`src/rtl/tt_um_ternary_pkg.sv`:
```
// -----------------------------------------------------------------------------
// tt_um_ternary_pkg
// Shared definitions for the ternary matmul result path: the transmit FSM
// state encoding, the frame header tag, default geometry of the result vector,
// and a helper that extracts one result from the packed vector and
// sign-extends it to 16 bits.
// -----------------------------------------------------------------------------
package tt_um_ternary_pkg;

  typedef enum logic [1:0] {
    ST_IDLE = 2'd0,
    ST_HDR  = 2'd1,
    ST_DATA = 2'd2
  } state_t;

  localparam logic [3:0] FRAME_TAG     = 4'hC;
  localparam int         DEF_OUT_LEN   = 8;
  localparam int         DEF_ACC_WIDTH = 12;

  // Largest supported vector: 15 results of at most 16 bits each.
  localparam int MAX_OUT_LEN = 15;
  localparam int MAX_VEC_W   = MAX_OUT_LEN * 16;

  // Result r of a packed vector (zero-padded to MAX_VEC_W), sign-extended to
  // 16 bits by replicating bit acc_width-1 into the upper positions.
  function automatic logic [15:0] result_ext(input logic [MAX_VEC_W-1:0] vec,
                                             input int                   acc_width,
                                             input logic [3:0]           r);
    logic [15:0] res;
    logic [7:0]  pos;
    int          base;
    res  = 16'h0000;
    base = int'(r) * acc_width;
    for (int b = 0; b < 16; b++) begin
      if (b < acc_width) begin
        pos = 8'(base + b);
      end else begin
        pos = 8'(base + acc_width - 1);
      end
      res[b] = vec[pos];
    end
    return res;
  endfunction

endpackage

```
`src/rtl/tt_um_result_stream.sv`:
```
// -----------------------------------------------------------------------------
// tt_um_result_stream
// Transmit end of the ternary matmul result path. Captures one vector of
// OUT_LEN signed results in a single handshake and serializes it as a frame:
// one header byte {TAG, seq} followed by every result as sign-extended 16 bits,
// low byte first. Byte stream uses valid/ready flow control.
//
// Ports:
//   clk, rst        clock, asynchronous active-high reset
//   in_valid/ready  result vector handshake (ready only when idle)
//   in_data         packed results, result i at [i*ACC_WIDTH +: ACC_WIDTH]
//   abort           synchronous frame drop, back to idle, seq kept
//   out_data/valid  stream byte and its qualifier (registered)
//   out_ready       sink accepts the byte
//   out_last        final byte of the frame (registered)
//   busy            a frame is in progress
// -----------------------------------------------------------------------------
module tt_um_result_stream
  import tt_um_ternary_pkg::*;
#(
  parameter int         OUT_LEN   = DEF_OUT_LEN,
  parameter int         ACC_WIDTH = DEF_ACC_WIDTH,
  parameter logic [3:0] TAG       = FRAME_TAG
) (
  input  logic                         clk,
  input  logic                         rst,
  input  logic                         in_valid,
  output logic                         in_ready,
  input  logic [OUT_LEN*ACC_WIDTH-1:0] in_data,
  input  logic                         abort,
  output logic [7:0]                   out_data,
  output logic                         out_valid,
  input  logic                         out_ready,
  output logic                         out_last,
  output logic                         busy
);

  localparam int         VEC_W    = OUT_LEN * ACC_WIDTH;
  localparam logic [4:0] LAST_IDX = 5'(2 * OUT_LEN - 1);

  state_t                 state_r, state_nxt_s;
  logic [4:0]             idx_r, idx_nxt_s;
  logic [3:0]             seq_r, seq_nxt_s;
  logic [VEC_W-1:0]       buf_r, buf_nxt_s;
  logic [MAX_VEC_W-1:0]   buf_pad_s;
  logic [15:0]            word_s;
  logic [7:0]             data_r, data_nxt_s;
  logic                   valid_r, valid_nxt_s;
  logic                   last_r, last_nxt_s;

  // Next-state logic: capture, header/data sequencing, abort override.
  always_comb begin
    state_nxt_s = state_r;
    idx_nxt_s   = idx_r;
    seq_nxt_s   = seq_r;
    buf_nxt_s   = buf_r;
    if (abort) begin
      // Abort wins over capture and over a final handshake (seq kept).
      state_nxt_s = ST_IDLE;
      idx_nxt_s   = 5'd0;
    end else begin
      case (state_r)
        ST_IDLE: begin
          if (in_valid) begin
            buf_nxt_s   = in_data;
            state_nxt_s = ST_HDR;
            idx_nxt_s   = 5'd0;
          end else begin
            state_nxt_s = ST_IDLE;
          end
        end
        ST_HDR: begin
          if (out_ready) begin
            state_nxt_s = ST_DATA;
            idx_nxt_s   = 5'd0;
          end else begin
            state_nxt_s = ST_HDR;
          end
        end
        ST_DATA: begin
          if (out_ready && (idx_r == LAST_IDX)) begin
            state_nxt_s = ST_IDLE;
            idx_nxt_s   = 5'd0;
            seq_nxt_s   = seq_r + 4'd1;
          end else if (out_ready) begin
            idx_nxt_s = idx_r + 5'd1;
          end else begin
            idx_nxt_s = idx_r;
          end
        end
        default: begin
          state_nxt_s = ST_IDLE;
          idx_nxt_s   = 5'd0;
        end
      endcase
    end
  end

  // Output byte for the upcoming cycle, derived from next-state values so the
  // stream outputs can be registered without adding latency.
  always_comb begin
    buf_pad_s              = '0;
    buf_pad_s[VEC_W-1:0]   = buf_nxt_s;
    word_s                 = result_ext(buf_pad_s, ACC_WIDTH, idx_nxt_s[4:1]);
    data_nxt_s             = 8'h00;
    valid_nxt_s            = 1'b0;
    last_nxt_s             = 1'b0;
    case (state_nxt_s)
      ST_HDR: begin
        valid_nxt_s = 1'b1;
        data_nxt_s  = {TAG, seq_nxt_s};
      end
      ST_DATA: begin
        valid_nxt_s = 1'b1;
        data_nxt_s  = idx_nxt_s[0] ? word_s[15:8] : word_s[7:0];
        last_nxt_s  = (idx_nxt_s == LAST_IDX);
      end
      default: begin
        valid_nxt_s = 1'b0;
      end
    endcase
  end

  // State, buffer and registered stream outputs.
  always_ff @(posedge clk or posedge rst) begin
    if (rst) begin
      state_r <= ST_IDLE;
      idx_r   <= 5'd0;
      seq_r   <= 4'd0;
      buf_r   <= '0;
      data_r  <= 8'h00;
      valid_r <= 1'b0;
      last_r  <= 1'b0;
    end else begin
      state_r <= state_nxt_s;
      idx_r   <= idx_nxt_s;
      seq_r   <= seq_nxt_s;
      buf_r   <= buf_nxt_s;
      data_r  <= data_nxt_s;
      valid_r <= valid_nxt_s;
      last_r  <= last_nxt_s;
    end
  end

  assign out_data  = data_r;
  assign out_valid = valid_r;
  assign out_last  = last_r;
  assign busy      = (state_r != ST_IDLE);
  // Held low for the whole time reset is asserted.
  assign in_ready  = (state_r == ST_IDLE) && !rst;

endmodule

```
`config.mk`:
```
export PLATFORM = ihp-sg13g2
export DESIGN_NAME = tt_um_result_stream
export DESIGN_NICKNAME = d
export VERILOG_FILES = /design/src/rtl/tt_um_ternary_pkg.sv /design/src/rtl/tt_um_result_stream.sv
export SDC_FILE = /design/constraint.sdc
export NUM_CORES = 1
export LEC_CHECK = 0
export BUFFER_PORTS_ARGS = -buffer_cell sg13g2_buf_2
export CAP_MARGIN = 20
export CORE_ASPECT_RATIO = 1.75
export CORE_UTILIZATION = 40
export DETAILED_ROUTE_END_ITERATION = 6
export SETUP_SLACK_MARGIN = 0.3
export SLEW_MARGIN = 20
export SYNTH_ARGS = -nofsm -noshare
export SYNTH_HDL_FRONTEND = slang
export SYNTH_SLANG_ARGS = --single-unit
export TNS_END_PERCENT = 20
```
`constraint.sdc`:
```
create_clock -name clk -period 3.1 [get_ports clk]
set_input_delay 0.775 -clock clk [delete_from_list [all_inputs] [get_ports clk]]
set_output_delay 0.775 -clock clk [all_outputs]
set_load 0.005 [all_outputs]
```
==> flow_summary.json, run 1 <==
{
  "p_per_area_nw_per_um2": 313,
  "synth.avg_cell_area_um2": 17.3,
  "period_minus_slack_ns": 2.65,
  "start_util": 0.404,
  "fmax_ghz": 0.377,
  "num_rows": 66,
  "drt-total-wl_um": 38100,
  "tns_ns": 0,
  "hold_viol": 0,
  "dpl_worst_slack_ns": 0.138,
  "hold_buffers": 0,
  "power_leakage_nw": 1260,
  "root_buffer": "buf_8",
  "gp_congestion": 0.565,
  "grt_use_total": 0.100,
  "cpPeakStageDelay_ns": 0.24,
  "violations": "fanout limit",
  "timing.rr.start": "state_r[1]$_DFF_PP0_",
  "via_count": 7650,
  "metal2_length_um": 19900,
  "grtUsagemetal4": 0.0127,
  "antenna_found_initial": 0,
  "max_cap_viol_count": 0,
  "grt-busiest-layer": "Metal2",
  "first_pass_iters": 5,
  "synth-seq-cells": 117,
  "grt_max_degree": 17,
  "antenna_cells": 0,
  "fin_crit_sh": 0.856,
  "clkTransAtPathRegs_ns": 0.02,
  "fp.dieH_um": 286,
  "htree_levels": 5,
  "syn_area_um2": 14400,
  "worst-path-buf-inv": 4,
  "maxSlewViolCount": 0,
  "holdCritPathClass": "register to register",
  "wl_metal4_um": 3810,
  "grt_setup_unrepaired": "false",
  "detail-route-antenna-nets": 0,
  "grtUsagemetal3": 0.133,
  "worst_path_most_repeated_cell": "buf_1",
  "grt-ovfl-total": 0,
  "port_buffers": 112,
  "tightest_slew_ns": 0.541,
  "final_cells": 1072,
  "critPathLaunchType": "input pin",
  "drt_iter0_markers": 580,
  "ir_drop_v": 0.00906,
  "syn-num-nets": 936,
  "drv_fanout": 1,
  "grt_first_pass_wirelength_um": 56400,
  "slew_headroom": 0.784,
  "viasPerCell": 7.14,
  "outcome": "finished with violations",
  "gr-usage-metal2": 0.270,
  "crit_chain": "buf_2 -> buf_1 -> nand3_1 -> nand3_1 -> and3_2 -> buf_1 -> nor2_1 -> nand3b_1 -> a22oi_1 -> buf_1 -> mux2_1 -> o21ai_1 -> or4_1 -> nand4_1",
  "num_tap_cells": 0,
  "mostFrequentLayoutCells": "mux2_1, buf_2, dfrbpq_1, buf_1, o21ai_1",
  "cts_tree": "built",
  "clock_skew_ns": 0.0105,
  "setup.worst_path.end": "out_data[4]$_DFF_PP0_",
  "clock_sinks": 117,
  "syn2layout_area_growth_pct": 19.6,
  "cts_resized": 0,
  "wl_metal3_um": 14400,
  "ys_seq_area_frac": 0.397,
  "cp.required_ns": 3.32,
  "path_class": "input pin to register",
  "final_common_cell": "mux2_1",
  "dpl_cell_area_um2": 15700,
  "setup_viol": 0,
  "core-area_um2": 35700,
  "die-area_um2": 51100,
  "crit_fanout": 8,
  "synthFlopType": "dfrbpq_1",
  "cts_buffers": 49,
  "cp_top_family": "simple AND/OR/NAND/NOR gates",
  "worstSetupEndpointType": "register",
  "postLayoutCellArea_um2": 17300,
  "yosysUniqueCellTypes": 39,
  "dieWidth_um": 179,
  "rrSetupSlack_ns": 0.50,
  "pin_count": 113,
  "cp_num_cells": 14,
  "crit_slowest_cell": "buf_1",
  "drive_above_1_share": 0.183,
  "clk_latency_ns": 0.37,
  "wl_per_cell_um": 35.6,
  "grt_pass1_vias": 7509,
  "timing.rr.end": "out_data[4]$_DFF_PP0_",
  "final.setup.worst_slack_ns": 0.447,
  "cts_setup_buffers": 0,
  "syn_inst": 835,
  "cp.arrival_ns": 2.88,
  "dp_hpwl_um": 30600,
  "drcViolationCount": 0,
  "yosysWarnings": 1,
  "dp.cells": 1012,
  "ff2ff_path_depth": 14,
  "clk_path_buf_depth": 3,
  "final_core_util": 0.483,
  "critical_path.startpoint": "out_ready",
  "nets": 1164
}
==> logic make-up after synthesis <==
kind of cell / count (synthesis) / share of synthesized area
AO/OA/AOI/OAI: 170 / 0.124
multiplexers: 153 / 0.216
AND/OR/NAND/NOR: 278 / 0.178
buffers and inverters: 108 / 0.0747
flip-flops: 117 / 0.397
XOR/XNOR: 9 / 0.00906
==> where the power goes <==
part	internal [mW]	total (mW)	switching (mW)
sequential	2.38	2.47	0.0939
clock	1.54	2.17	0.630
combinational	0.392	0.771	0.378
total	4.31	5.41	1.10
==> sequential cells by signal (all words and copies together), names as in the netlist <==
signal	count
buf_r	96
idx_r	5
out_data	8
out_last	1
out_valid	1
seq_r	4
state_r	2
==> routing by layer <==
metal | up-vias | part of all wire
Metal1 | 3631 | -
Metal2 | 3603 | 0.52
Metal3 | 409 | 0.38
Metal4 | 7 | 0.10
Metal5 | - | 0.00052
==> tightest hold or removal path, stage by stage (launching register included) <==
cell	delay [ns]
dfrbpq_1	0.18
nand2_1	0.04
o21ai_1	0.04
==> area by class of cell <==
type	instances	area (um2)
Clock buffer	49	1500
Clock inverter	11	59.9
Fill cell	2094	18400
Inverter	33	185
Multi-Input combinational cell	610	7620
Sequential cell	117	5730
Timing Repair Buffer	252	2160
==> worst min-delay path by stage <==
stage	startpoint	endpoint	slack, ns	depth (start not counted)
after floorplan	buf_r[25]$_DFF_PP0_	buf_r[25]$_DFF_PP0_	0.26	2
after global placement	buf_r[25]$_DFF_PP0_	buf_r[25]$_DFF_PP0_	0.29	2
after detailed placement	buf_r[25]$_DFF_PP0_	buf_r[25]$_DFF_PP0_	0.29	2
after CTS	buf_r[25]$_DFF_PP0_	buf_r[25]$_DFF_PP0_	0.29	2
after global routing	buf_r[25]$_DFF_PP0_	buf_r[25]$_DFF_PP0_	0.31	2
final	buf_r[25]$_DFF_PP0_	buf_r[25]$_DFF_PP0_	0.30	2
==> cell usage after synthesis, types with 9 or more instances <==
cell	n	area, um2
nor2_1	41	298
dfrbpq_1	117	5730
or4_1	9	131
mux4_1	17	648
a21oi_1	35	318
nand4_1	10	109
nand3_1	52	472
buf_2	31	281
nor3_1	21	191
nand2_1	54	392
nand2b_1	15	136
a22oi_1	37	401
buf_1	16	116
nand3b_1	10	127
buf_4	18	261
a221oi_1	21	305
buf_8	10	236
inv_1	31	169
a21o_1	18	229
mux2_1	135	2450
nor4_1	12	131
o21ai_1	58	526
and2_1	20	181
==> through the flow <==
stage	hold slack [ns]	total power, mW
5_1_grt	0.309	5.58
3_3_place_gp	0.288	3.23
4_1_cts	0.295	5.41
3_5_place_dp	0.289	3.25
2_1_floorplan	0.264	2.99
6_report	0.300	5.41
Power figures use the tool's default switching activity.
==> inputs of run 2 (changes only) <==
Settings changed: CTS_BUF_LIST set to sg13g2_buf_8.
Clock period 3.1 ns to 2.4 ns, I/O delays scaled along.
==> flow_summary.json, run 2 (synthesis gave the netlist of run 1 again) <==
{
  "outcome": "finished with violations",
  "violations": "fanout limit",
  "hold_viol": 0,
  "antenna_found_initial": 0,
  "start_util": 0.404,
  "grt_use_total": 0.105,
  "drcViolationCount": 0,
  "num_tap_cells": 0,
  "grt_first_pass_wirelength_um": 58900,
  "wl_per_cell_um": 33.2,
  "worstSetupEndpointType": "register",
  "nets": 1300,
  "core-area_um2": 35700,
  "critical_path.startpoint": "out_ready",
  "p_per_area_nw_per_um2": 347,
  "clk_path_buf_depth": 3,
  "critPathLaunchType": "input pin",
  "fillers": 1978,
  "antenna_cells": 0,
  "cp_top_family": "buffers and inverters",
  "tightest_slew_ns": 0.260,
  "clkTransAtPathRegs_ns": 0.03,
  "slew_headroom": 0.896,
  "viasPerCell": 6.84,
  "worst_path_most_repeated_cell": "buf_8",
  "drive_above_1_share": 0.241,
  "p_seq_frac": 0.489,
  "p_comb_frac": 0.168,
  "largest_register_ffs": 96,
  "timing.rr.start": "state_r[1]$_DFF_PP0_",
  "switchingPower_mw": 1.37,
  "port_buffers": 112,
  "p_int_mw": 5.15,
  "ff2ff_path_depth": 13,
  "rrSetupSlack_ns": 0.31,
  "largest_register": "buf_r",
  "drt_iter0_markers": 618,
  "hold_depth": 2,
  "clk_latency_ns": 0.31,
  "power.total_mw": 6.52,
  "crit_fanout": 8,
  "ir_drop_v": 0.00449,
  "grt_setup_unrepaired": "true",
  "cts_tree": "built",
  "drt-total-wl_um": 40100,
  "grt_max_degree": 17,
  "path_class": "input pin to register",
  "multi_input_area_um2": 7670,
  "gp_congestion": 0.536,
  "metal2_length_um": 20400,
  "wl_metal4_um": 4310,
  "fin_crit_sh": 0.892,
  "syn2layout_area_growth_pct": 30.2,
  "die-area_um2": 51100,
  "power_leakage_nw": 1200,
  "mostFrequentLayoutCells": "buf_1, buf_2, mux2_1",
  "first_pass_iters": 5,
  "num_rows": 66,
  "setup_viol": 0,
  "final_core_util": 0.526,
  "dp_hpwl_um": 32300,
  "fmax_ghz": 0.467,
  "cp.arrival_ns": 2.31,
  "crit_chain": "buf_16 -> buf_8 -> buf_8 -> nand2_2 -> nor3_2 -> buf_1 -> nor3_2 -> buf_8 -> xnor2_1 -> xnor2_1 -> buf_8 -> mux2_1 -> mux2_1 -> o21ai_1 -> or4_1 -> nand4_1",
  "crit_slowest_cell": "mux2_1",
  "cpPeakStageDelay_ns": 0.17,
  "clock_skew_ns": 0.00743,
  "clkPwrFrac": 0.343,
  "regArea_um2": 5740,
  "cp.required_ns": 2.57,
  "max_cap_viol_count": 0,
  "worst-path-buf-inv": 6,
  "timing.rr.end": "out_data[4]$_DFF_PP0_",
  "htree_levels": 5,
  "via_count": 8261,
  "period_minus_slack_ns": 2.14,
  "grt_pass1_vias": 8112,
  "grt-ovfl-total": 0,
  "root_buffer": "buf_8",
  "p_sw_frac": 0.210,
  "dpl_cell_area_um2": 17000,
  "maxSlewViolCount": 0,
  "pin_count": 113,
  "postLayoutCellArea_um2": 18800,
  "detail-route-antenna-nets": 0,
  "fp.dieH_um": 286,
  "dieWidth_um": 179,
  "min_to": "buf_r[25]$_DFF_PP0_",
  "cts_buffers": 49,
  "final_common_cell": "buf_1",
  "clock_sinks": 117,
  "min_from": "buf_r[25]$_DFF_PP0_",
  "drv_fanout": 1,
  "holdCritPathClass": "register to register",
  "wl_metal3_um": 15300
}
==> run 2: cell count changes in the layout (fill, tap and decap cells not counted), moves of 2 or more <==
cell / change
buf_8: +44
nand2_2: +2
inv_1: -2
dfrbpq_2: +2
buf_2: +36
buf_1: +55
dfrbpq_1: -2
buf_4: +11
a21oi_1: -4
nand2_1: -2
a21oi_2: +4
buf_16: -10
==> run 2: routing by layer <==
metal,global-route usage,vias to the layer above,share of wire
Metal2,0.272,3900,0.51
Metal5,0,-,0.0031
Metal1,-,3916,-
Metal4,0.0208,10,0.11
Metal3,0.142,435,0.38
==> run 2: worst max path at each step <==
| stage | to | slack (ns) | cells after the start |
|---|---|---|---|
| 2_1_floorplan | out_data[7]$_DFF_PP0_ | 0.13 | 13 |
| 3_3_place_gp | out_data[4]$_DFF_PP0_ | -0.16 | 14 |
| 3_5_place_dp | out_data[4]$_DFF_PP0_ | -0.17 | 14 |
| 4_1_cts | out_data[6]$_DFF_PP0_ | 0.27 | 16 |
| 5_1_grt | out_data[4]$_DFF_PP0_ | 0.19 | 13 |
| 6_report | out_data[4]$_DFF_PP0_ | 0.26 | 16 |
==> run 2: power groups by stage <==
stage	Clock [mW]	Combinational, mW	Sequential (mW)
2_1_floorplan	0	0.700	3.16
3_3_place_gp	0	1.05	3.20
3_5_place_dp	0	1.06	3.21
4_1_cts	2.24	1.07	3.19
5_1_grt	2.35	1.18	3.21
6_report	2.24	1.10	3.19
==> run 2: final cells by class <==
class	count	share of cell area
flip-flops and latches	117	0.305
clock inverters	11	0.00319
repair buffers	388	0.212
multi-input cells	610	0.408
clock buffers	49	0.0615
inverters	33	0.0102
==> run 2: tightest hold or removal path, cell delays in order (launching register included) <==
cell,delay (ns)
dfrbpq_1,0.18
nand2_1,0.04
o21ai_1,0.04
==> run 2: metrics by stage <==
step	hold slack (ns)	std cells	worst slack, ns	TNS (ns)
final	0.294	1208	0.258	0
after global routing	0.314	1208	0.186	0
after CTS	0.296	1190	0.271	0
after detailed placement	0.288	1109	-0.167	-0.681
after global placement	0.285	1109	-0.164	-0.642
after floorplan	0.264	835	0.132	0
==> run 2: what timing repair did <==
action                                  CTS  global route
endpoints found under the setup margin    8             9
pin swaps                                18            22
setup buffers                            21            18
resized for setup                        12            32
hold buffers                              0             0
==> inputs of run 3 (changes only) <==
Settings changed: ABC_AREA set to 1, SETUP_SLACK_MARGIN 0.3 to unset.
Clock period 2.4 ns to 2.1 ns, I/O delays scaled along.
==> flow_summary.json, run 3 <==
{
  "cp.required_ns": 2.29,
  "clock_sinks": 117,
  "ys_seq_area_frac": 0.428,
  "dp_hpwl_um": 27500,
  "slew_headroom": 0.850,
  "drv_fanout": 1,
  "crit_fanout": 6,
  "htree_levels": 5,
  "yosysWarnings": 1,
  "gp_congestion": 0.498,
  "tightest_slew_ns": 0.377,
  "timing.rr.end": "out_data[3]$_DFF_PP0_",
  "timing.rr.start": "state_r[0]$_DFF_PP0_",
  "setup_viol": 0,
  "num_rows": 63,
  "worstSetupEndpointType": "register",
  "cp.arrival_ns": 2.23,
  "drt_iter0_markers": 496,
  "ir_drop_v": 0.0121,
  "synth_most_common_cell": "nand2_1",
  "drive_above_1_share": 0.232,
  "num_tap_cells": 0,
  "clk_path_buf_depth": 3,
  "nets": 1499,
  "drcViolationCount": 0,
  "yosysUniqueCellTypes": 31,
  "power.total_mw": 7.51,
  "fmax_ghz": 0.491,
  "ff2ff_path_depth": 20,
  "critPathLaunchType": "input pin",
  "max_cap_viol_count": 0,
  "dieWidth_um": 173,
  "pin_count": 113,
  "period_minus_slack_ns": 2.04,
  "core-area_um2": 32800,
  "antenna_found_initial": 0,
  "fillers": 1923,
  "grt-ovfl-total": 0,
  "syn2layout_area_growth_pct": 33.4,
  "violations": "fanout limit",
  "hold_viol": 0,
  "mostFrequentLayoutCells": "buf_1, nand2_1, buf_2",
  "largest_register": "buf_r",
  "viasPerCell": 5.76,
  "netlist.area_leader.share": 0.428,
  "clk_latency_ns": 0.31,
  "start_util": 0.408,
  "hold_depth": 1,
  "grt_use_total": 0.0975,
  "cts_tree": "built",
  "rrSetupSlack_ns": 0.12,
  "die-area_um2": 48000,
  "maxSlewViolCount": 0,
  "synth-seq-cells": 117,
  "fin_crit_sh": 0.970,
  "detail-route-antenna-nets": 0,
  "final_core_util": 0.545,
  "crit_slowest_cell": "nand3_1",
  "final_common_cell": "buf_1",
  "syn_area_um2": 13400,
  "synthTopCellsByCount": "nand2_1, o21ai_1, dfrbpq_1, inv_1, nand2b_1",
  "drt-total-wl_um": 34900,
  "synth.avg_cell_area_um2": 13.4,
  "clock_skew_ns": 0.00821,
  "power_leakage_nw": 1050,
  "final.setup.worst_slack_ns": 0.0638,
  "grt_setup_unrepaired": "true",
  "grt_max_degree": 17,
  "largest_register_ffs": 96,
  "crit_chain": "buf_8 -> nand3_1 -> nor2_2 -> a21oi_2 -> a21oi_2 -> nand3_1 -> buf_1 -> nand2_2 -> nor2_2 -> buf_2 -> buf_8 -> nand2_1 -> nand2_1 -> nor2_1 -> nand3_1 -> nand3_1 -> buf_4 -> nand2_2 -> nand2_2 -> nand2_2",
  "fp.dieH_um": 277,
  "port_buffers": 112,
  "syn_inst": 999,
  "outcome": "finished with violations",
  "via_count": 8104,
  "wl_per_cell_um": 24.8,
  "min_from": "seq_r[3]$_DFF_PP0_",
  "synthFlopType": "dfrbpq_1",
  "clkTransAtPathRegs_ns": 0.02,
  "first_pass_iters": 5,
  "cp_top_family": "simple AND/OR/NAND/NOR gates",
  "path_class": "input pin to register",
  "grt_pass1_vias": 7833,
  "root_buffer": "buf_8",
  "dpl_worst_slack_ns": -0.320,
  "worst-path-buf-inv": 5,
  "syn-num-nets": 1100,
  "grt_first_pass_wirelength_um": 52400,
  "ys_top_cells_by_area": "dfrbpq_1, nand2_1, o21ai_1, nand2b_1, inv_1",
  "min_to": "seq_r[3]$_DFF_PP0_",
  "cpPeakStageDelay_ns": 0.14,
  "antenna_cells": 0,
  "holdCritPathClass": "register to register",
  "p_per_area_nw_per_um2": 420,
  "synth_top_cell_by_area": "dfrbpq_1",
  "cts_buffers": 49
}
==> run 3: cell types whose count changed after synthesis, sizes merged, moves of 21 or more <==
| cell | before | now |
|---|---|---|
| nand2 | 55 | 233 |
| mux2 | 136 | 29 |
| o21ai | 58 | 141 |
| inv | 33 | 109 |
| nand2b | 15 | 80 |
| a22oi | 37 | 16 |
==> run 3: cell families (layout without fill, tap and decap cells) <==
group | Yosys count | after routing | share of synthesized area
AND/OR/NAND/NOR | 473 | 473 | 0.293
AO/OA/AOI/OAI | 208 | 208 | 0.146
buffers and inverters | 165 | 573 | 0.0858
flip-flops | 117 | 117 | 0.428
multiplexers | 29 | 29 | 0.0393
XOR/XNOR | 7 | 7 | 0.00758
==> run 3: stage by stage <==
| stage | TNS (ns) | cells | hold slack [ns] | area [um2] |
|---|---|---|---|---|
| finish | 0 | 1407 | 0.294 | 17900 |
| CTS | 0 | 1385 | 0.295 | 17400 |
| floorplan | 0 | 999 | 0.267 | 13400 |
| global route | -0.127 | 1407 | 0.303 | 17900 |
| detailed placement | -2.07 | 1325 | 0.286 | 16200 |
| global placement | -1.88 | 1325 | 0.281 | 16200 |
==> run 3: layout make-up <==
type | instances | area, um2 | share of cell area
inverter | 109 | 630 | 0.0352
multi-input combinational | 717 | 6620 | 0.370
clock buffer | 49 | 1160 | 0.0646
sequential | 117 | 5740 | 0.321
timing repair buffer | 404 | 3680 | 0.206
clock inverter | 11 | 59.9 | 0.00335
==> run 3: how the worst max path moves through the flow <==
stage                               startpoint                    end  slack [ns]  depth (start not counted)
after floorplan                      out_ready  out_data[4]$_DFF_PP0_        0.09                         20
after detailed placement             out_ready  out_data[0]$_DFF_PP0_       -0.32                         20
after global routing      state_r[0]$_DFF_PP0_  out_data[0]$_DFF_PP0_       -0.04                         22
after CTS                            out_ready  out_data[0]$_DFF_PP0_    0.000005                         20
final                                out_ready  out_data[3]$_DFF_PP0_        0.06                         20
after global placement               out_ready  out_data[0]$_DFF_PP0_       -0.31                         20
==> run 3: power breakdown <==
group	total [mW]	internal (mW)	switching, mW
logic	1.43	0.641	0.793
clock network	2.55	1.72	0.828
registers	3.53	3.47	0.0591
==> run 3: layer usage <==
| metal | part of all wire | wire length [um] | vias up | track usage |
|---|---|---|---|---|
| Metal1 | - | - | 4134 | - |
| Metal2 | 0.56 | 19600 | 3637 | 0.278 |
| Metal3 | 0.37 | 13000 | 325 | 0.129 |
| Metal5 | 0.00077 | 27 | - | 0 |
| Metal4 | 0.066 | 2290 | 8 | 0.00217 |
==> run 3: what timing repair did <==
item,4_1_cts,5_1_grt
gates resized for setup,0,62
endpoints found under the setup margin,0,8
setup buffers,0,24
hold buffers,0,0
